===== src/rtl/vga_scanout.sv =====
// vga_scanout: VGA sync/blank timing, word-prefetch FIFO and pixel unpacker; define VGA_SCANOUT_UNDERFLOW_CNT_EN to build the underflowed-frame counter.
module vga_scanout #(
  parameter int H_ACTIVE = 640,
  parameter int H_FP = 16,
  parameter int H_SYNC = 96,
  parameter int H_BP = 48,
  parameter int V_ACTIVE = 480,
  parameter int V_FP = 11,
  parameter int V_SYNC = 2,
  parameter int V_BP = 31,
  parameter int PIX_W = 18,
  parameter int PIX_PER_WORD = 2,
  parameter int FIFO_DEPTH = 8,
  parameter int ADDR_W = 18,
  localparam int MEM_W = PIX_W * PIX_PER_WORD,
  localparam int H_TOT = H_ACTIVE + H_FP + H_SYNC + H_BP,
  localparam int V_TOT = V_ACTIVE + V_FP + V_SYNC + V_BP,
  localparam int HW = $clog2(H_TOT),
  localparam int VW = $clog2(V_TOT)
) (
  input  logic              clk,
  input  logic              rst,
  input  logic              pix_ce,
  input  logic              frame_flag,
  output logic              mem_req,
  output logic [ADDR_W-1:0] mem_addr,
  input  logic              mem_done,
  input  logic [MEM_W-1:0]  mem_data,
  output logic [PIX_W-1:0]  pixel,
  output logic              hsync,
  output logic              vsync,
  output logic              blank,
  output logic [HW-1:0]     hcount,
  output logic [VW-1:0]     vcount,
  output logic              underflow,
  output logic [15:0]       underflow_count
);
  localparam int AW = $clog2(FIFO_DEPTH);
  localparam int SW = PIX_PER_WORD > 1 ? $clog2(PIX_PER_WORD) : 1;
  localparam logic [HW-1:0] H_LAST = HW'(H_TOT - 1);
  localparam logic [HW-1:0] H_ACT = HW'(H_ACTIVE);
  localparam logic [HW-1:0] HS_ON = HW'(H_ACTIVE + H_FP);
  localparam logic [HW-1:0] HS_OFF = HW'(H_ACTIVE + H_FP + H_SYNC);
  localparam logic [VW-1:0] V_LAST = VW'(V_TOT - 1);
  localparam logic [VW-1:0] V_ACT = VW'(V_ACTIVE);
  localparam logic [VW-1:0] VS_ON = VW'(V_ACTIVE + V_FP);
  localparam logic [VW-1:0] VS_OFF = VW'(V_ACTIVE + V_FP + V_SYNC);
  localparam logic [AW:0] DEPTH = (AW + 1)'(FIFO_DEPTH);
  localparam logic [SW-1:0] SUB_LAST = SW'(PIX_PER_WORD - 1);
  localparam logic [ADDR_W-1:0] ADDR_LAST = ADDR_W'(H_ACTIVE * V_ACTIVE / PIX_PER_WORD - 1);
  typedef enum logic [1:0] {IDLE, REQ, DISCARD} state_t;
  state_t state, state_n;
  logic [MEM_W-1:0] fifo [FIFO_DEPTH];
  logic [PIX_W-1:0] lane [PIX_PER_WORD];
  logic [AW-1:0] rd_ptr, wr_ptr;
  logic [AW:0] count;
  logic [SW-1:0] sub;
  logic step, h_wrap, v_wrap, flush, active, empty, hit, pop, push;
  assign step = pix_ce && !frame_flag;
  assign h_wrap = hcount == H_LAST;
  assign v_wrap = h_wrap && vcount == V_LAST;
  assign flush = frame_flag || (step && v_wrap);
  assign active = hcount < H_ACT && vcount < V_ACT;
  assign empty = count == '0;
  assign hit = step && active && !underflow && !empty;
  assign pop = hit && sub == SUB_LAST;
  assign push = state == REQ && mem_done && !flush;
  assign mem_req = state != IDLE;
  for (genvar k = 0; k < PIX_PER_WORD; k++) begin : g_lane
    assign lane[k] = fifo[rd_ptr][MEM_W-1-k*PIX_W -: PIX_W];
  end
  // A request caught by a flush must still finish on the bus before its data can be dropped.
  always_comb begin
    state_n = state;
    if (state == IDLE) state_n = (!flush && count < DEPTH) ? REQ : IDLE;
    else if (state == REQ) state_n = mem_done ? IDLE : flush ? DISCARD : REQ;
    else state_n = mem_done ? IDLE : DISCARD;
  end
  always_ff @(posedge clk) if (push) fifo[wr_ptr] <= mem_data;
  always_ff @(posedge clk or posedge rst) begin
    if (rst) begin
      state <= IDLE;
      mem_addr <= '0;
      rd_ptr <= '0;
      wr_ptr <= '0;
      count <= '0;
      sub <= '0;
      hcount <= '0;
      vcount <= '0;
      hsync <= 1'b1;
      vsync <= 1'b1;
      blank <= 1'b1;
      pixel <= '0;
      underflow <= 1'b0;
    end else begin
      state <= state_n;
      // The address restart waits for an outstanding request so mem_addr stays stable under mem_req.
      if ((flush && !(mem_req && !mem_done)) || (state == DISCARD && mem_done)) mem_addr <= '0;
      else if (push) mem_addr <= mem_addr == ADDR_LAST ? '0 : mem_addr + 1'b1;
      if (flush) begin
        rd_ptr <= '0;
        wr_ptr <= '0;
        count <= '0;
        sub <= '0;
      end else begin
        if (push) wr_ptr <= wr_ptr + 1'b1;
        if (pop) rd_ptr <= rd_ptr + 1'b1;
        if (hit) sub <= pop ? '0 : sub + 1'b1;
        count <= count + (AW + 1)'(push) - (AW + 1)'(pop);
      end
      if (frame_flag) begin
        hcount <= '0;
        vcount <= '0;
      end else if (pix_ce) begin
        hcount <= h_wrap ? '0 : hcount + 1'b1;
        if (h_wrap) vcount <= v_wrap ? '0 : vcount + 1'b1;
        hsync <= !(hcount >= HS_ON && hcount < HS_OFF);
        vsync <= !(vcount >= VS_ON && vcount < VS_OFF);
        blank <= !active;
        pixel <= hit ? lane[sub] : '0;
      end
      if (flush) underflow <= 1'b0;
      else if (step && active && empty) underflow <= 1'b1;
    end
  end
`ifdef VGA_SCANOUT_UNDERFLOW_CNT_EN
  always_ff @(posedge clk or posedge rst) begin
    if (rst) underflow_count <= '0;
    else if (step && v_wrap && underflow && underflow_count != 16'hFFFF) underflow_count <= underflow_count + 1'b1;
  end
`else
  assign underflow_count = '0;
`endif
endmodule


===== config.mk =====
export PLATFORM = ihp-sg13g2
export DESIGN_NAME = vga_scanout
export DESIGN_NICKNAME = d
export VERILOG_FILES = /design/src/rtl/vga_scanout.sv
export SDC_FILE = /design/constraint.sdc
export NUM_CORES = 1
export LEC_CHECK = 0
export BUFFER_PORTS_ARGS = -buffer_cell sg13g2_buf_2
export CAP_MARGIN = 10
export CORE_ASPECT_RATIO = 0.6
export CORE_MARGIN = 24
export CORE_UTILIZATION = 35
export CTS_CLUSTER_SIZE = 5
export DETAILED_ROUTE_END_ITERATION = 10
export HOLD_SLACK_MARGIN = 0.08
export PLACE_DENSITY = 0.49
export SETUP_SLACK_MARGIN = 0.15
export SLEW_MARGIN = 15
export SYNTH_ARGS = -nofsm -noshare
export SYNTH_HDL_FRONTEND = slang
export SYNTH_SLANG_ARGS = --single-unit

===== constraint.sdc =====
create_clock -name clk -period 4.7 [get_ports clk]
set_input_delay 0.47 -clock clk [delete_from_list [all_inputs] [get_ports clk]]
set_output_delay 0.47 -clock clk [all_outputs]
set_load 0.02 [all_outputs]

===== ihp-sg13g2_excerpts/config.mk =====
# Excerpt of ihp-sg13g2/config.mk
# The design's config.mk overrides what is set with ?=.
export DONT_USE_CELLS += \
sg13g2_lgcp_1 \
sg13g2_sighold \
sg13g2_slgcp_1 \
sg13g2_dfrbp_2
export MIN_ROUTING_LAYER    ?= Metal2
export MAX_ROUTING_LAYER    ?= Metal5

===== ihp-sg13g2_excerpts/tech.lef =====
# Excerpt of ihp-sg13g2/lef/sg13g2_tech.lef
LAYER Metal1
  TYPE ROUTING ;
  DIRECTION HORIZONTAL ;
  PITCH 0.42 ;
  WIDTH 0.16 ;
END Metal1
LAYER Metal2
  TYPE ROUTING ;
  DIRECTION VERTICAL ;
  PITCH 0.48 ;
  WIDTH 0.20 ;
END Metal2
LAYER Metal3
  TYPE ROUTING ;
  DIRECTION HORIZONTAL ;
  PITCH 0.42 ;
  WIDTH 0.20 ;
END Metal3
LAYER Metal4
  TYPE ROUTING ;
  DIRECTION VERTICAL ;
  PITCH 0.48 ;
  WIDTH 0.20 ;
END Metal4
LAYER Metal5
  TYPE ROUTING ;
  DIRECTION HORIZONTAL ;
  PITCH 0.42 ;
  WIDTH 0.20 ;
END Metal5
# Excerpt of ihp-sg13g2/lef/sg13g2_stdcell.lef
SITE CoreSite
  CLASS CORE ;
  SIZE 0.48 BY 3.78 ;
END CoreSite

===== ihp-sg13g2_excerpts/setRC.tcl =====
# Excerpt of ihp-sg13g2/setRC.tcl
# kohm/um and pF/um, for estimates until the routed wires are extracted.
set_layer_rc -layer Metal2 -resistance 2.53519E-03 -capacitance 1.69121E-04
set_layer_rc -layer Metal3 -resistance 1.54329E-03 -capacitance 1.82832E-04
set_layer_rc -layer Metal4 -resistance 6.31424E-04 -capacitance 1.66454E-04
set_layer_rc -layer Metal5 -resistance 6.84051E-04 -capacitance 8.57431E-05
set_wire_rc -signal -resistance 2.07259E-03 -capacitance 1.73072E-04
set_wire_rc -clock -resistance 2.48603E-03 -capacitance 1.44812E-04

===== ihp-sg13g2_excerpts/cells.lib =====
/* An excerpt, not the whole library; the values are those that the flow read. Cells: for some kinds
   of gate, the type with the most instances after synthesis of the first run. Some cells of the
   worst setup path after synthesis of the first run are included. Delay tables are given for some
   arcs of that path, cut to the rows and columns near its slews and loads. Of an arc's conditions,
   only those that set its delay on the path are kept. Further tables are examples, with their first
   few index points only. Other cells, attributes and tables are omitted. */
/* ihp-sg13g2/lib/sg13g2_stdcell_typ_1p20V_25C.lib */
library (sg13g2_stdcell_typ_1p20V_25C) {
  delay_model : table_lookup;
  capacitive_load_unit (1,pf);
  leakage_power_unit : "1pW";
  time_unit : "1ns";
  voltage_unit : "1V";
  nom_temperature : 25;
  nom_voltage : 1.2;
  operating_conditions (sg13g2_stdcell_typ_1p20V_25C) {
    process : 1;
    temperature : 25;
    voltage : 1.2;
  }
  lu_table_template (TIMING_DELAY_7x7ds1) {
    variable_1 : input_net_transition;
    variable_2 : total_output_net_capacitance;
  }
  power_lut_template (passive_POWER_7x1ds1) {
    variable_1 : input_transition_time;
  }
  cell (sg13g2_and4_1) {
    area : 14.5152;
    pin (X) {
      direction : "output";
      function : "(A*B*C*D)";
      timing () {
        related_pin : "D";
        timing_sense : positive_unate;
        timing_type : combinational;
        cell_rise (TIMING_DELAY_7x7ds1) {
          index_1 ("0.0186, 0.0966, 0.174");
          index_2 ("0.001, 0.0234");
          values ( \
            "0.139669, 0.222515", \
            "0.167619, 0.250848", \
            "0.188147, 0.272422" \
          );
        }
      }
    }
    pin (A) {
      direction : "input";
      capacitance : 0.00236977;
    }
    pin (B) {
      direction : "input";
      capacitance : 0.00249579;
    }
    pin (C) {
      direction : "input";
      capacitance : 0.00249119;
    }
    pin (D) {
      direction : "input";
      capacitance : 0.00249915;
    }
  }
  cell (sg13g2_buf_1) {
    area : 7.2576;
    cell_leakage_power : 110.317;
    pin (X) {
      direction : "output";
      function : "A";
    }
    pin (A) {
      direction : "input";
      capacitance : 0.00226339;
    }
  }
  cell (sg13g2_buf_4) {
    area : 14.5152;
    pin (X) {
      direction : "output";
      function : "A";
      timing () {
        related_pin : "A";
        timing_sense : positive_unate;
        timing_type : combinational;
        cell_fall (TIMING_DELAY_7x7ds1) {
          index_1 ("0.0186, 0.0966");
          index_2 ("0.001, 0.0936");
          values ( \
            "0.0624446, 0.126646", \
            "0.0998451, 0.165055" \
          );
        }
      }
    }
    pin (A) {
      direction : "input";
      capacitance : 0.00370215;
    }
  }
  cell (sg13g2_dfrbpq_1) {
    area : 48.9888;
    cell_leakage_power : 510.516;
    pin (Q) {
      direction : "output";
      function : "IQ";
    }
    pin (CLK) {
      direction : "input";
      capacitance : 0.00276968;
      internal_power () {
        rise_power (passive_POWER_7x1ds1) {
          index_1 ("0.0186, 0.0966");
          values ( \
            "0.0110468, 0.0106605" \
          );
        }
      }
    }
    pin (D) {
      direction : "input";
      capacitance : 0.00141962;
    }
    pin (RESET_B) {
      direction : "input";
      capacitance : 0.00508666;
    }
    ff (IQ,IQN) {
      clear : "RESET_B'";
      clocked_on : "CLK";
      next_state : "D";
    }
  }
  cell (sg13g2_mux2_1) {
    area : 18.144;
    cell_leakage_power : 246.339;
    pin (X) {
      direction : "output";
      function : "(!S*A0)+(S*A1)";
      timing () {
        related_pin : "S";
        timing_sense : negative_unate;
        timing_type : combinational;
        when : "(A0 * !A1)";
        cell_rise (TIMING_DELAY_7x7ds1) {
          index_1 ("0.0186, 0.0966");
          index_2 ("0.001, 0.0234");
          values ( \
            "0.115562, 0.184804", \
            "0.148863, 0.218209" \
          );
        }
      }
    }
    pin (A0) {
      direction : "input";
      capacitance : 0.00278055;
    }
    pin (A1) {
      direction : "input";
      capacitance : 0.00288461;
    }
    pin (S) {
      direction : "input";
      capacitance : 0.00505031;
    }
  }
  cell (sg13g2_nand4_1) {
    area : 10.8864;
    pin (Y) {
      direction : "output";
      function : "!(A*B*C*D)";
      timing () {
        related_pin : "A";
        timing_sense : negative_unate;
        timing_type : combinational;
        cell_fall (TIMING_DELAY_7x7ds1) {
          index_1 ("0.0186, 0.0966");
          index_2 ("0.001, 0.0234");
          values ( \
            "0.0571422, 0.23621", \
            "0.0832838, 0.269501" \
          );
        }
      }
    }
    pin (A) {
      direction : "input";
      capacitance : 0.00287103;
    }
    pin (B) {
      direction : "input";
      capacitance : 0.00301034;
    }
    pin (C) {
      direction : "input";
      capacitance : 0.00302907;
    }
    pin (D) {
      direction : "input";
      capacitance : 0.00299934;
    }
  }
}

# Use of the excerpt's cells after synthesis of the first run
# synth_cell_usage
cell_type	count	total_area_um2
dfrbpq_1	361	17685.0
mux2_1	310	5624.6
buf_1	97	704.0
nand4_1	20	217.7
buf_4	12	174.2
and4_1	7	101.6
other types (31)	482	7268.4
total	1289	31775.5

# Slew, load and delay along the worst setup path after synthesis of the first run
# OpenSTA, ideal clock, no wires.
# synth_launch
path_type	input -> register
input_arrival_ns	0.4700
# synth_arcs
cell_type	arc	edges	input_transition_ns	load_cap_pF	arc_delay_ns
buf_8	A to X	rise to rise	0.0000	0.0192	0.0540
and4_1	D to X	rise to rise	0.0223	0.0087	0.1695
buf_8	A to X	rise to rise	0.0625	0.0222	0.0855
nand4_1	A to Y	rise to fall	0.0266	0.0036	0.0802
buf_4	A to X	fall to fall	0.0809	0.0190	0.1049
nor2_2	A to Y	fall to rise	0.0314	0.0378	0.1533
nor4_2	A to Y	rise to fall	0.1716	0.0084	0.0956
buf_8	A to X	fall to fall	0.0624	0.0803	0.1121
buf_16	A to X	fall to fall	0.0462	0.0500	0.0850
mux2_1	S to X	fall to rise	0.0262	0.0014	0.1201
# synth_capture
t_arrival_ns	1.5302
required_ns	4.5812
path_slack_ns	3.0510

==> impl_metrics.prom, run 1 <==
# TYPE chip_impl_metric gauge
chip_impl_info{name="run_status",value="finished with violations"} 1
chip_impl_info{name="failed_checks",value="max-fanout violations"} 1
chip_impl_info{name="path_delay_family",value="simple AND/OR/NAND/NOR gates"} 1
chip_impl_metric{name="leakage",unit="nW"} 3483
chip_impl_metric{name="worst_tran_pin_value",unit="ps"} 751.6
chip_impl_metric{name="globalRouteTotalUtil",unit="%"} 6.609
chip_impl_metric{name="finalHoldViolations",unit=""} 0
chip_impl_metric{name="antenna_found_initial",unit=""} 0
chip_impl_metric{name="crit_arrival",unit="ps"} 2430
chip_impl_metric{name="yosysWarningCount",unit=""} 1
chip_impl_metric{name="floorplan.core_area",unit="um^2"} 89650
chip_impl_metric{name="final_nets",unit=""} 1782
chip_impl_metric{name="synthDistinctLibCells",unit=""} 37
chip_impl_metric{name="ys_seq_area_share",unit="%"} 55.66
chip_impl_metric{name="timing.final.max_slew_violations",unit=""} 0
chip_impl_metric{name="numCtsBuffers",unit=""} 90
chip_impl_metric{name="die_h",unit="um"} 281.4
chip_impl_metric{name="metal4RoutedLength",unit="um"} 137
chip_impl_metric{name="max_freq",unit="MHz"} 448.4
chip_impl_metric{name="postRouteAntennaNets",unit=""} 0
chip_impl_metric{name="tns",unit="ps"} 0
chip_impl_metric{name="post-route-drc-count",unit=""} 0
chip_impl_metric{name="clock_tree.htree_level_count",unit=""} 4
chip_impl_metric{name="maximum_number_of_pins_on_one_net_before_global_route_repair",unit=""} 17
chip_impl_info{name="yosys-top-cells-count",value="sg13g2_dfrbpq_1 (361), sg13g2_mux2_1 (310), sg13g2_buf_1 (97)"} 1
chip_impl_metric{name="finalCritPeriodShare",unit="%"} 47.45
chip_impl_info{name="yosys-top-cells-area",value="sg13g2_dfrbpq_1 (56%), sg13g2_mux2_1 (18%), sg13g2_mux4_1 (8.6%)"} 1
chip_impl_info{name="end_kind",value="flop"} 1
chip_impl_metric{name="vias_per_cell",unit=""} 5.974
chip_impl_metric{name="initial_utilization",unit="%"} 35.44
chip_impl_metric{name="powerDensity",unit="nW/um^2"} 242.7
chip_impl_info{name="synth-main-ff-cell",value="sg13g2_dfrbpq_1"} 1
chip_impl_metric{name="synth-seq-cells",unit=""} 361
chip_impl_metric{name="top_level_ports",unit=""} 118
chip_impl_info{name="clock-root-buffer",value="sg13g2_buf_16"} 1
chip_impl_metric{name="syn-mean-instance-area",unit="um^2"} 24.65
chip_impl_metric{name="vdd.ir_drop.worst",unit="uV"} 2918
chip_impl_info{name="cts_tree",value="done"} 1
chip_impl_metric{name="final.setup_skew",unit="ps"} 14.53
chip_impl_metric{name="nFillCells",unit=""} 5192
chip_impl_info{name="synth.largest_area_cell",value="sg13g2_dfrbpq_1"} 1
chip_impl_metric{name="timing.final.crit_period",unit="ps"} 2230
chip_impl_metric{name="detail_route.iter0.violations",unit=""} 404
chip_impl_info{name="timing.critical_path.cells",value="buf_2 > and4_1 > nand4_1 > nor2_2 > buf_1 > nor4_2 > buf_2 > buf_1 > mux2_1"} 1
chip_impl_metric{name="wl_metal2",unit="um"} 30030
chip_impl_metric{name="routed_wirelength",unit="um"} 62630
chip_impl_metric{name="row_count",unit=""} 61
chip_impl_metric{name="place_hpwl",unit="um"} 46650
chip_impl_info{name="crit_path_start_kind",value="input port"} 1
chip_impl_info{name="grt_setup_unrepaired",value="no"} 1
chip_impl_metric{name="first_global_vias",unit=""} 11830
chip_impl_metric{name="clock_network_latency_to_the_later_pin_of_the_worst_skew_pair",unit="ps"} 330
chip_impl_info{name="timing.setup.critical_path_class",value="in2reg"} 1
chip_impl_metric{name="dr_total_vias",unit=""} 10440
chip_impl_metric{name="routabilityCongestion",unit=""} 0.4910
chip_impl_metric{name="path_max_fanout",unit=""} 8
chip_impl_metric{name="timing.max_slew.rel_slack",unit="%"} 70.03
chip_impl_metric{name="area_growth_syn_to_layout",unit="%"} 20.12
chip_impl_info{name="critical-path-slowest-cell",value="sg13g2_nor4_2"} 1
chip_impl_metric{name="finalSetupViolCount",unit=""} 0
chip_impl_metric{name="seq_area",unit="um^2"} 17690
chip_impl_info{name="synth_most_common_cell",value="sg13g2_dfrbpq_1"} 1
chip_impl_metric{name="drt_pass1_iterations",unit=""} 4
chip_impl_metric{name="post-synth-top-area-fraction",unit="%"} 55.66
chip_impl_metric{name="finish.cell_count_without_fillers",unit=""} 1748
chip_impl_metric{name="place.port_buffers",unit=""} 101
chip_impl_metric{name="fanout_violations",unit=""} 1
chip_impl_metric{name="avgRoutedWirePerCell",unit="um"} 35.83
chip_impl_metric{name="num_antenna_cells",unit=""} 0
chip_impl_metric{name="grt.overflow.total",unit=""} 0
chip_impl_metric{name="nWellTaps",unit=""} 0
chip_impl_metric{name="multiInputGateArea",unit="um^2"} 12020
chip_impl_metric{name="cts-resized-gates",unit=""} 0
chip_impl_metric{name="netlist_area",unit="um^2"} 31780
chip_impl_metric{name="timing.critical_path.required",unit="ps"} 4900
chip_impl_metric{name="drive_above_1_share",unit="%"} 12.13
chip_impl_metric{name="placed_cells",unit=""} 1649
chip_impl_metric{name="cpPeakStageDelay",unit="ps"} 470
chip_impl_metric{name="critical_path.n_buffers_inverters",unit=""} 4
chip_impl_metric{name="fp.dieW",unit="um"} 437.0
chip_impl_info{name="hold_path.class",value="reg2reg"} 1
chip_impl_metric{name="postCtsSetupBuffers",unit=""} 0
chip_impl_metric{name="clock_sink_count",unit=""} 361
chip_impl_metric{name="die_area",unit="um^2"} 123000
chip_impl_metric{name="timing.max_cap.violations",unit=""} 0
chip_impl_metric{name="synthCells",unit=""} 1289
chip_impl_metric{name="metal3_length",unit="um"} 32460
chip_impl_metric{name="grt_pass1_wl",unit="um"} 92710
chip_impl_metric{name="clk_path_buf_depth",unit=""} 3
chip_impl_metric{name="cts-hold-fix-buffers",unit=""} 0
chip_impl_metric{name="clock_transition_at_the_registers_of_the_reported_paths",unit="ps"} 20
## sequential cells by signal, indices dropped and copies added, names as in the netlist
name,count
fifo,288
mem_addr,18
pixel,18
hcount,10
vcount,10
count,4
rd_ptr,3
wr_ptr,3
state,2
blank,1
hsync,1
sub,1
underflow,1
vsync,1
## routing by layer
metal | vias to the layer above | global-route usage (%) | share of wire [%]
Metal5 | - | 0 | 0.0048
Metal4 | 4 | 0 | 0.22
Metal3 | 54 | 12.63 | 52
Metal2 | 4829 | 13.84 | 48
Metal1 | 5556 | - | -
## layout make-up
class | count | area share, %
repair buffers | 212 | 4.525
clock buffers | 98 | 11.59
multi-input cells | 753 | 31.49
flip-flops and latches | 361 | 46.33
clock inverters | 1 | 0.01426
inverters | 19 | 0.2710
tie cells | 304 | 5.780
## tightest hold or removal path, delay by kind of cell, from the launching register on
| family | cells | cell delay (ps) |
|---|---|---|
| DFF | 1 | 170 |
| AOI/OAI and AO/OA | 1 | 40 |
| and+or+nand+nor | 1 | 30 |
## path summary, 6_finish.rpt
kind	from	endpoint	slack, ps	cells past startpoint
setup reg to reg	vcount[5]$_DFFE_PP0P_	fifo[3][26]$_DFFE_PP_	2490	8
hold / removal	pixel[5]$_DFFE_PP0P_	pixel[5]$_DFFE_PP0P_	280	2
min in group asynchronous	rst	hcount[0]$_DFFE_PP0P_	640	3
hold reg to reg	pixel[5]$_DFFE_PP0P_	pixel[5]$_DFFE_PP0P_	280	2
setup / recovery	pix_ce	fifo[3][26]$_DFFE_PP_	2470	9
max in group asynchronous	rst	pixel[0]$_DFFE_PP0P_	3190	6
## through the flow
stage	setup slack, ps	cell area (um^2)	total power, W	utilization, %	hold WS, ps
after floorplan	2751	33970	0.004928	-	262.5
after global placement	2137	33740	0.005111	37.64	272.9
after detailed placement	2090	33740	0.005110	37.64	276.6
after CTS	2439	38170	0.009325	42.58	240.6
after global routing	2253	38170	0.009528	42.58	248.8
final	2470	38170	0.009262	42.58	278.0
## report_power, final
group | total [W] | switching (W) | internal [W]
logic | 0.000533 | 0.000256 | 0.000277
clock network | 0.00420 | 0.00119 | 0.00300
registers | 0.00453 | 0.0000768 | 0.00445
total | 0.00926 | 0.00153 | 0.00773
## placed cells by master (no fill, tap or decap), types with 43 or more instances in the layout
cell / synthesis / routed
sg13g2_nor2_1: 46 / 46
sg13g2_tiehi: 1 / 288
sg13g2_o21ai_1: 43 / 43
sg13g2_buf_2: 17 / 104
sg13g2_buf_1: 97 / 108
sg13g2_dfrbpq_1: 361 / 361
sg13g2_mux4_1: 72 / 72
sg13g2_a21oi_1: 62 / 62
sg13g2_mux2_1: 310 / 310
sg13g2_buf_16: 12 / 97
## logic make-up (layout without fill, tap and decap cells)
group	Yosys count	count (layout)	share of synthesized area, %
multiplexers	382	382	26.33
flip-flops	361	361	55.66
AND/OR/NAND/NOR	229	229	6.841
buffers and inverters	173	330	6.475
AO/OA/AOI/OAI	112	112	3.277
XOR/XNOR	30	30	1.370
other	2	304	0.04568
Note: power is estimated with default switching activity, not from simulation.
==> run 2: changes to the inputs <==
--- a/config.mk
+++ b/config.mk
@@ -13,7 +13,7 @@
 export CTS_CLUSTER_SIZE = 5
 export DETAILED_ROUTE_END_ITERATION = 10
 export HOLD_SLACK_MARGIN = 0.08
-export PLACE_DENSITY = 0.49
+export PLACE_DENSITY = 0.51
 export SETUP_SLACK_MARGIN = 0.15
 export SLEW_MARGIN = 15
 export SYNTH_ARGS = -nofsm -noshare
==> constraint.sdc (replaced) <==
create_clock -name clk -period 1.8 [get_ports clk]
set_input_delay 0.18 -clock clk [delete_from_list [all_inputs] [get_ports clk]]
set_output_delay 0.18 -clock clk [all_outputs]
set_load 0.02 [all_outputs]
==> run 2 against run 1 <==
The run still ends with max-fanout violations unresolved. Wire length up 2.3%. Critical path depth unchanged. Via count up 2.6%. Sequential power rose to 2.6 times the previous value. Register-to-register slack got worse by 2300 ps. Sequential cell count unchanged. Utilization rose by 1.6 points. First-iteration DRC count down 13%. Critical path type is now reg2reg.
==> impl_metrics.prom, run 2 (same netlist as run 1, synthesis figures left out) <==
# TYPE chip_impl_metric gauge
chip_impl_metric{name="first_global_vias",unit=""} 12300
chip_impl_metric{name="numCtsBuffers",unit=""} 90
chip_impl_metric{name="grt.overflow.total",unit=""} 0
chip_impl_info{name="maxUsedRoutingLayer",value="Metal4"} 1
chip_impl_metric{name="final.setup_skew",unit="ps"} 13.47
chip_impl_metric{name="timing.critical_path.required",unit="ps"} 1990
chip_impl_metric{name="nFillCells",unit=""} 5080
chip_impl_metric{name="finalHoldViolations",unit=""} 0
chip_impl_metric{name="drt_pass1_iterations",unit=""} 6
chip_impl_info{name="timing.setup.critical_path_class",value="reg2reg"} 1
chip_impl_metric{name="crit_arrival",unit="ps"} 1750
chip_impl_info{name="grt_setup_unrepaired",value="no"} 1
chip_impl_info{name="hold_path.class",value="in2reg"} 1
chip_impl_metric{name="grt_pass1_wl",unit="um"} 95350
chip_impl_metric{name="initial_utilization",unit="%"} 35.44
chip_impl_info{name="end_kind",value="flop"} 1
chip_impl_metric{name="clock_transition_at_the_registers_of_the_reported_paths",unit="ps"} 20
chip_impl_metric{name="detail_route.iter0.violations",unit=""} 351
chip_impl_metric{name="final_nets",unit=""} 1896
chip_impl_metric{name="dr_total_vias",unit=""} 10720
chip_impl_metric{name="area_growth_syn_to_layout",unit="%"} 24.75
chip_impl_metric{name="clk_path_buf_depth",unit=""} 3
chip_impl_metric{name="floorplan.core_area",unit="um^2"} 89650
chip_impl_metric{name="place_hpwl",unit="um"} 47950
chip_impl_metric{name="maximum_number_of_pins_on_one_net_before_global_route_repair",unit=""} 17
chip_impl_metric{name="postRouteAntennaNets",unit=""} 0
chip_impl_metric{name="metal4RoutedLength",unit="um"} 205
chip_impl_metric{name="clock_sink_count",unit=""} 361
chip_impl_metric{name="nWellTaps",unit=""} 0
chip_impl_metric{name="row_count",unit=""} 61
chip_impl_metric{name="clock_network_latency_to_the_later_pin_of_the_worst_skew_pair",unit="ps"} 320
chip_impl_metric{name="routed_wirelength",unit="um"} 64040
chip_impl_metric{name="clock_tree.htree_level_count",unit=""} 4
chip_impl_metric{name="vias_per_cell",unit=""} 5.756
chip_impl_metric{name="tns",unit="ps"} 0
chip_impl_metric{name="leakage",unit="nW"} 3421
chip_impl_metric{name="largest_register_ffs",unit=""} 288
chip_impl_metric{name="final_core_utilization",unit="%"} 44.22
chip_impl_info{name="crit_path_start_kind",value="flop"} 1
chip_impl_metric{name="antenna_found_initial",unit=""} 0
chip_impl_metric{name="fp.dieW",unit="um"} 437.0
chip_impl_metric{name="timing.max_cap.violations",unit=""} 0
chip_impl_metric{name="die_h",unit="um"} 281.4
chip_impl_metric{name="drive_above_1_share",unit="%"} 15.04
chip_impl_info{name="cts_tree",value="done"} 1
chip_impl_metric{name="num_antenna_cells",unit=""} 0
chip_impl_info{name="failed_checks",value="max-fanout violations"} 1
chip_impl_metric{name="die_area",unit="um^2"} 123000
chip_impl_metric{name="post-route-drc-count",unit=""} 0
chip_impl_metric{name="globalRouteTotalUtil",unit="%"} 6.769
chip_impl_info{name="mostFrequentLayoutCell",value="sg13g2_dfrbpq_1"} 1
chip_impl_metric{name="path_max_fanout",unit=""} 8
chip_impl_info{name="reg.largest.list",value="fifo: 288 flops, mem_addr: 18 flops, pixel: 18 flops"} 1
chip_impl_metric{name="place.port_buffers",unit=""} 101
chip_impl_info{name="largest-register",value="fifo"} 1
chip_impl_metric{name="timing.max_slew.rel_slack",unit="%"} 84.98
chip_impl_metric{name="finalSetupViolCount",unit=""} 0
chip_impl_metric{name="fanout_violations",unit=""} 1
chip_impl_metric{name="routabilityCongestion",unit=""} 0.4942
chip_impl_info{name="final_cell_mix",value="sg13g2_dfrbpq_1 (360), sg13g2_mux2_1 (310), sg13g2_tiehi (288)"} 1
chip_impl_metric{name="timing.final.max_slew_violations",unit=""} 0
chip_impl_metric{name="finalCritPeriodShare",unit="%"} 86.80
chip_impl_metric{name="powerDensity",unit="nW/um^2"} 610.3
chip_impl_metric{name="max_freq",unit="MHz"} 640.0
chip_impl_metric{name="worst_tran_pin_value",unit="ps"} 376.6
chip_impl_metric{name="vdd.ir_drop.worst",unit="uV"} 21870
chip_impl_info{name="run_status",value="finished with violations"} 1
chip_impl_info{name="clock-root-buffer",value="sg13g2_buf_16"} 1
chip_impl_metric{name="metal3_length",unit="um"} 33720
chip_impl_metric{name="avgRoutedWirePerCell",unit="um"} 34.39
chip_impl_metric{name="wl_metal2",unit="um"} 30120
chip_impl_metric{name="top_level_ports",unit=""} 118
chip_impl_metric{name="timing.final.crit_period",unit="ps"} 1562
## run 2: path summary, 6_finish.rpt
check	slack (ps)	endpoint	cells past startpoint	start
setup / recovery	240	mem_addr[12]$_DFFE_PP0P_	9	hcount[2]$_DFFE_PP0P_
hold / removal	120	fifo[5][10]$_DFFE_PP_	2	mem_data[10]
setup reg to reg	240	mem_addr[12]$_DFFE_PP0P_	9	hcount[2]$_DFFE_PP0P_
hold reg to reg	280	pixel[7]$_DFFE_PP0P_	2	pixel[7]$_DFFE_PP0P_
max in group asynchronous	1130	hcount[3]$_DFFE_PP0P_	4	rst
min in group asynchronous	150	vcount[3]$_DFFE_PP0P_	2	rst
## run 2: critical path: stages (launching register included)
cell             delay (ps)
sg13g2_dfrbpq_1         170
sg13g2_and4_1           170
sg13g2_buf_2            120
sg13g2_and4_2           260
sg13g2_buf_1            120
sg13g2_a21o_1           190
sg13g2_buf_4            150
sg13g2_buf_1             90
sg13g2_o21ai_1           70
sg13g2_a21oi_1           80
## run 2: what timing repair did
item,in CTS,in global routing
pin swaps,4,4
hold endpoints to repair,82,1
resized for setup,2,12
endpoints found under the setup margin,216,139
hold buffers,22,1
setup buffers,11,6
## run 2: metal layers
metal | up-vias | GRT usage (%)
Metal5 | - | 0
Metal2 | 4888 | 13.87
Metal4 | 0 | 0
Metal3 | 44 | 13.19
Metal1 | 5785 | -
## run 2: report_power, final
group | switching, W | internal (W) | total (W)
logic | 0.000669 | 0.000766 | 0.00144
clock network | 0.00308 | 0.00784 | 0.0109
registers | 0.000206 | 0.0116 | 0.0118
total | 0.00395 | 0.0202 | 0.0242
## run 2: stage by stage
stage / area [um^2] / total power (W) / instances / hold WS [ps] / worst slack (ps)
after global routing: 39640 / 0.02488 / 1862 / 82.15 / 148.0
after global placement: 34600 / 0.01333 / 1723 / 274.9 / -192.8
after floorplan: 33970 / 0.01286 / 1591 / 235.9 / 354.8
after detailed placement: 34600 / 0.01334 / 1723 / 279.4 / -200.7
after CTS: 39530 / 0.02433 / 1855 / 80.15 / 170.7
final: 39640 / 0.02419 / 1862 / 124.0 / 237.6
## run 2: final cells by class
class	count	area, um^2	share of cell area [%]
Sequential cell	361	17690	44.62
Multi-Input combinational cell	753	12020	30.32
Clock buffer	98	4424	11.16
Timing Repair Buffer	326	3193	8.056
Tie cell	304	2206	5.566
Inverter	19	105.2	0.2655
Clock inverter	1	5.443	0.01373
==> run 3: changes to the inputs <==
==> constraint.sdc (replaced) <==
create_clock -name clk -period 1.8 [get_ports clk]
set_input_delay 0.09 -clock clk [delete_from_list [all_inputs] [get_ports clk]]
set_output_delay 0.09 -clock clk [all_outputs]
set_load 0.02 [all_outputs]
==> run 3 against run 2 <==
The run still ends with max-fanout violations unresolved. Die area is the same. Sequential cell count did not move. Clock-buffer cell count unchanged. Setup slack better by 30 ps. Global-route usage decreased by 0.15 points. Utilization up 0.15 points. Via count about the same. Critical path type unchanged. Critical endpoint is now fifo[0][7]$_DFFE_PP_. Highest routed layer unchanged.
==> impl_metrics.prom, run 3 (same netlist as run 1, synthesis figures left out) <==
# TYPE chip_impl_metric gauge
chip_impl_info{name="run_status",value="finished with violations"} 1
chip_impl_info{name="failed_checks",value="max-fanout violations"} 1
chip_impl_metric{name="routed_wirelength",unit="um"} 62750
chip_impl_info{name="cts_tree",value="done"} 1
chip_impl_info{name="reg.largest.list",value="fifo: 288 flops, mem_addr: 18 flops, pixel: 18 flops"} 1
chip_impl_metric{name="final_nets",unit=""} 1894
chip_impl_metric{name="comb_power_share",unit="%"} 6.1
chip_impl_metric{name="share_clk_of_total_power",unit="%"} 45.1
chip_impl_info{name="final_cell_mix",value="sg13g2_dfrbpq_1 (361), sg13g2_mux2_1 (310), sg13g2_tiehi (288)"} 1
chip_impl_metric{name="final_core_utilization",unit="%"} 44.37
chip_impl_info{name="timing.setup.critical_path_class",value="reg2reg"} 1
chip_impl_metric{name="area_growth_syn_to_layout",unit="%"} 25.17
chip_impl_metric{name="timing.max_cap.violations",unit=""} 0
chip_impl_info{name="critical-path-slowest-cell",value="sg13g2_and4_2"} 1
chip_impl_metric{name="place.port_buffers",unit=""} 101
chip_impl_info{name="worst_path_most_repeated_cell",value="sg13g2_buf_2"} 1
chip_impl_metric{name="fin_ws",unit="ps"} 267.9
chip_impl_metric{name="first_global_vias",unit=""} 12150
chip_impl_metric{name="clock_sink_count",unit=""} 361
chip_impl_metric{name="powerDensity",unit="nW/um^2"} 609.6
chip_impl_metric{name="globalRouteTotalUtil",unit="%"} 6.615
chip_impl_metric{name="avgRoutedWirePerCell",unit="um"} 33.74
chip_impl_metric{name="path_max_fanout",unit=""} 8
chip_impl_metric{name="grt.overflow.total",unit=""} 0
chip_impl_metric{name="routabilityCongestion",unit=""} 0.4927
chip_impl_metric{name="clock_transition_at_the_registers_of_the_reported_paths",unit="ps"} 20
chip_impl_info{name="grt_setup_unrepaired",value="no"} 1
chip_impl_metric{name="drive_above_1_share",unit="%"} 15.11
chip_impl_metric{name="min_path_cells",unit=""} 4
chip_impl_metric{name="placement.setup.worst_slack",unit="ps"} -133.1
chip_impl_metric{name="maximum_number_of_pins_on_one_net_before_global_route_repair",unit=""} 17
chip_impl_metric{name="timing.final.max_slew_violations",unit=""} 0
chip_impl_metric{name="timing.critical_path.required",unit="ps"} 2010
chip_impl_metric{name="clock_network_latency_to_the_later_pin_of_the_worst_skew_pair",unit="ps"} 330
chip_impl_metric{name="leakage",unit="nW"} 3413
chip_impl_metric{name="grt_pass1_wl",unit="um"} 93480
chip_impl_metric{name="stdcell_area",unit="um^2"} 39770
chip_impl_info{name="mostFrequentLayoutCell",value="sg13g2_dfrbpq_1"} 1
chip_impl_metric{name="die_h",unit="um"} 281.4
chip_impl_info{name="worstHoldStart",value="pix_ce"} 1
chip_impl_metric{name="crit_arrival",unit="ps"} 1740
chip_impl_metric{name="postPlaceCellArea",unit="um^2"} 34570
chip_impl_metric{name="finalSetupViolCount",unit=""} 0
chip_impl_info{name="maxUsedRoutingLayer",value="Metal4"} 1
chip_impl_info{name="path_delay_family",value="simple AND/OR/NAND/NOR gates"} 1
chip_impl_metric{name="nWellTaps",unit=""} 0
chip_impl_metric{name="dr_total_vias",unit=""} 10710
chip_impl_metric{name="top_level_ports",unit=""} 118
chip_impl_metric{name="antenna_found_initial",unit=""} 0
chip_impl_metric{name="vdd.ir_drop.worst",unit="uV"} 9201
chip_impl_metric{name="floorplan.core_area",unit="um^2"} 89650
chip_impl_info{name="clock-root-buffer",value="sg13g2_buf_16"} 1
chip_impl_info{name="largest-register",value="fifo"} 1
chip_impl_metric{name="wl_metal2",unit="um"} 29710
chip_impl_metric{name="finalCritPeriodShare",unit="%"} 85.12
chip_impl_metric{name="final.setup_skew",unit="ps"} 19.59
chip_impl_metric{name="die_area",unit="um^2"} 123000
chip_impl_metric{name="cpPeakStageDelay",unit="ps"} 240
chip_impl_metric{name="postRouteAntennaNets",unit=""} 0
chip_impl_metric{name="timing.final.crit_period",unit="ps"} 1532
chip_impl_metric{name="r2r_cells",unit=""} 8
chip_impl_metric{name="vias_per_cell",unit=""} 5.756
chip_impl_info{name="crit_path_start_kind",value="flop"} 1
chip_impl_metric{name="metal3_length",unit="um"} 32800
chip_impl_info{name="whs_endpoint",value="hcount[0]$_DFFE_PP0P_"} 1
chip_impl_metric{name="r2r_slack",unit="ps"} 270
chip_impl_metric{name="num_antenna_cells",unit=""} 0
chip_impl_info{name="end_kind",value="flop"} 1
chip_impl_metric{name="worst_tran_pin_value",unit="ps"} 322.9
chip_impl_metric{name="post-route-drc-count",unit=""} 0
chip_impl_metric{name="critical_path.n_buffers_inverters",unit=""} 3
chip_impl_metric{name="total_switching_power",unit="W"} 0.003981
chip_impl_metric{name="pwr-share-seq",unit="%"} 48.8
chip_impl_metric{name="numCtsBuffers",unit=""} 90
chip_impl_info{name="r2r_end",value="fifo[0][7]$_DFFE_PP_"} 1
chip_impl_info{name="reg2reg_from",value="hcount[2]$_DFFE_PP0P_"} 1
chip_impl_metric{name="max_freq",unit="MHz"} 652.7
chip_impl_metric{name="initial_utilization",unit="%"} 35.44
chip_impl_metric{name="metal4RoutedLength",unit="um"} 245
chip_impl_metric{name="power_internal",unit="W"} 0.02026
chip_impl_metric{name="clock_tree.htree_level_count",unit=""} 4
chip_impl_info{name="hold_path.class",value="in2reg"} 1
chip_impl_metric{name="fanout_violations",unit=""} 1
chip_impl_metric{name="timing.max_slew.rel_slack",unit="%"} 87.12
chip_impl_metric{name="largest_register_ffs",unit=""} 288
chip_impl_metric{name="switching_portion_of_total_power",unit="%"} 16.42
chip_impl_metric{name="drt_pass1_iterations",unit=""} 4
chip_impl_metric{name="clk_path_buf_depth",unit=""} 3
chip_impl_metric{name="row_count",unit=""} 61
chip_impl_metric{name="detail_route.iter0.violations",unit=""} 338
chip_impl_metric{name="place_hpwl",unit="um"} 47110
chip_impl_info{name="timing.critical_path.cells",value="and4_1 > buf_2 > and4_2 > nand2_2 > nand4_1 > buf_8 > buf_2 > mux2_1"} 1
chip_impl_metric{name="finalHoldViolations",unit=""} 0
chip_impl_metric{name="fp.dieW",unit="um"} 437.0
run 3: routing by layer:
metal / vias up / track usage, %
Metal3: 47 / 12.79
Metal5: - / 0
Metal4: 0 / 0
Metal2: 4871 / 13.68
Metal1: 5789 / -
run 3: worst max-delay path by stage:
| stage | cells after the start | from | end | slack [ps] |
|---|---|---|---|---|
| after floorplan | 1 | rst | blank$_DFFE_PP1P_ | 230 |
| after global placement | 6 | hcount[2]$_DFFE_PP0P_ | fifo[3][16]$_DFFE_PP_ | -130 |
| after detailed placement | 6 | hcount[2]$_DFFE_PP0P_ | fifo[3][3]$_DFFE_PP_ | -130 |
| after CTS | 8 | hcount[2]$_DFFE_PP0P_ | fifo[0][14]$_DFFE_PP_ | 150 |
| after global routing | 8 | vcount[5]$_DFFE_PP0P_ | fifo[0][23]$_DFFE_PP_ | 150 |
| final | 8 | hcount[2]$_DFFE_PP0P_ | fifo[0][7]$_DFFE_PP_ | 270 |
run 3: cell type report:
type,instances,area (um^2)
Multi-Input combinational cell,753,12030
Sequential cell,361,17690
Fill cell,5082,49880
Tie cell,304,2206
Clock inverter,1,5.443
Clock buffer,98,4424
Inverter,19,103.4
Timing Repair Buffer,324,3324
run 3: stage by stage:
| stage | instances | total power [W] | hold slack, ps | TNS [ps] |
|---|---|---|---|---|
| CTS | 1857 | 0.02438 | 82.81 | 0 |
| finish | 1860 | 0.02425 | 120.1 | 0 |
| global route | 1860 | 0.02491 | 120.4 | 0 |
| global placement | 1713 | 0.01335 | 252.9 | -3299 |
| floorplan | 1591 | 0.01287 | 145.9 | 0 |
| detailed placement | 1713 | 0.01336 | 259.9 | -3613 |
run 3: tightest hold or removal path, stage by stage:
cell and delay (ps):
sg13g2_buf_2 60, sg13g2_buf_1 130, sg13g2_xnor2_1 90, sg13g2_nor2_1 30
run 3: repair_timing:
| item | 4_1_cts | 5_1_grt |
|---|---|---|
| endpoints found under the hold margin | 290 | 0 |
| setup buffers | 8 | 3 |
| hold buffers | 37 | 0 |
| cloned | 0 | 0 |
| pin swaps | 5 | 3 |
| gates resized for setup | 4 | 9 |
| endpoints found under the setup margin | 177 | 94 |
run 3: power groups by stage:
stage | sequential (W) | clock (W) | combinational [W]
CTS | 0.0118 | 0.0110 | 0.00151
finish | 0.0118 | 0.0109 | 0.00148
global placement | 0.0119 | 0 | 0.00144
global route | 0.0119 | 0.0114 | 0.00165
detailed placement | 0.0119 | 0 | 0.00145
floorplan | 0.0119 | 0 | 0.00101
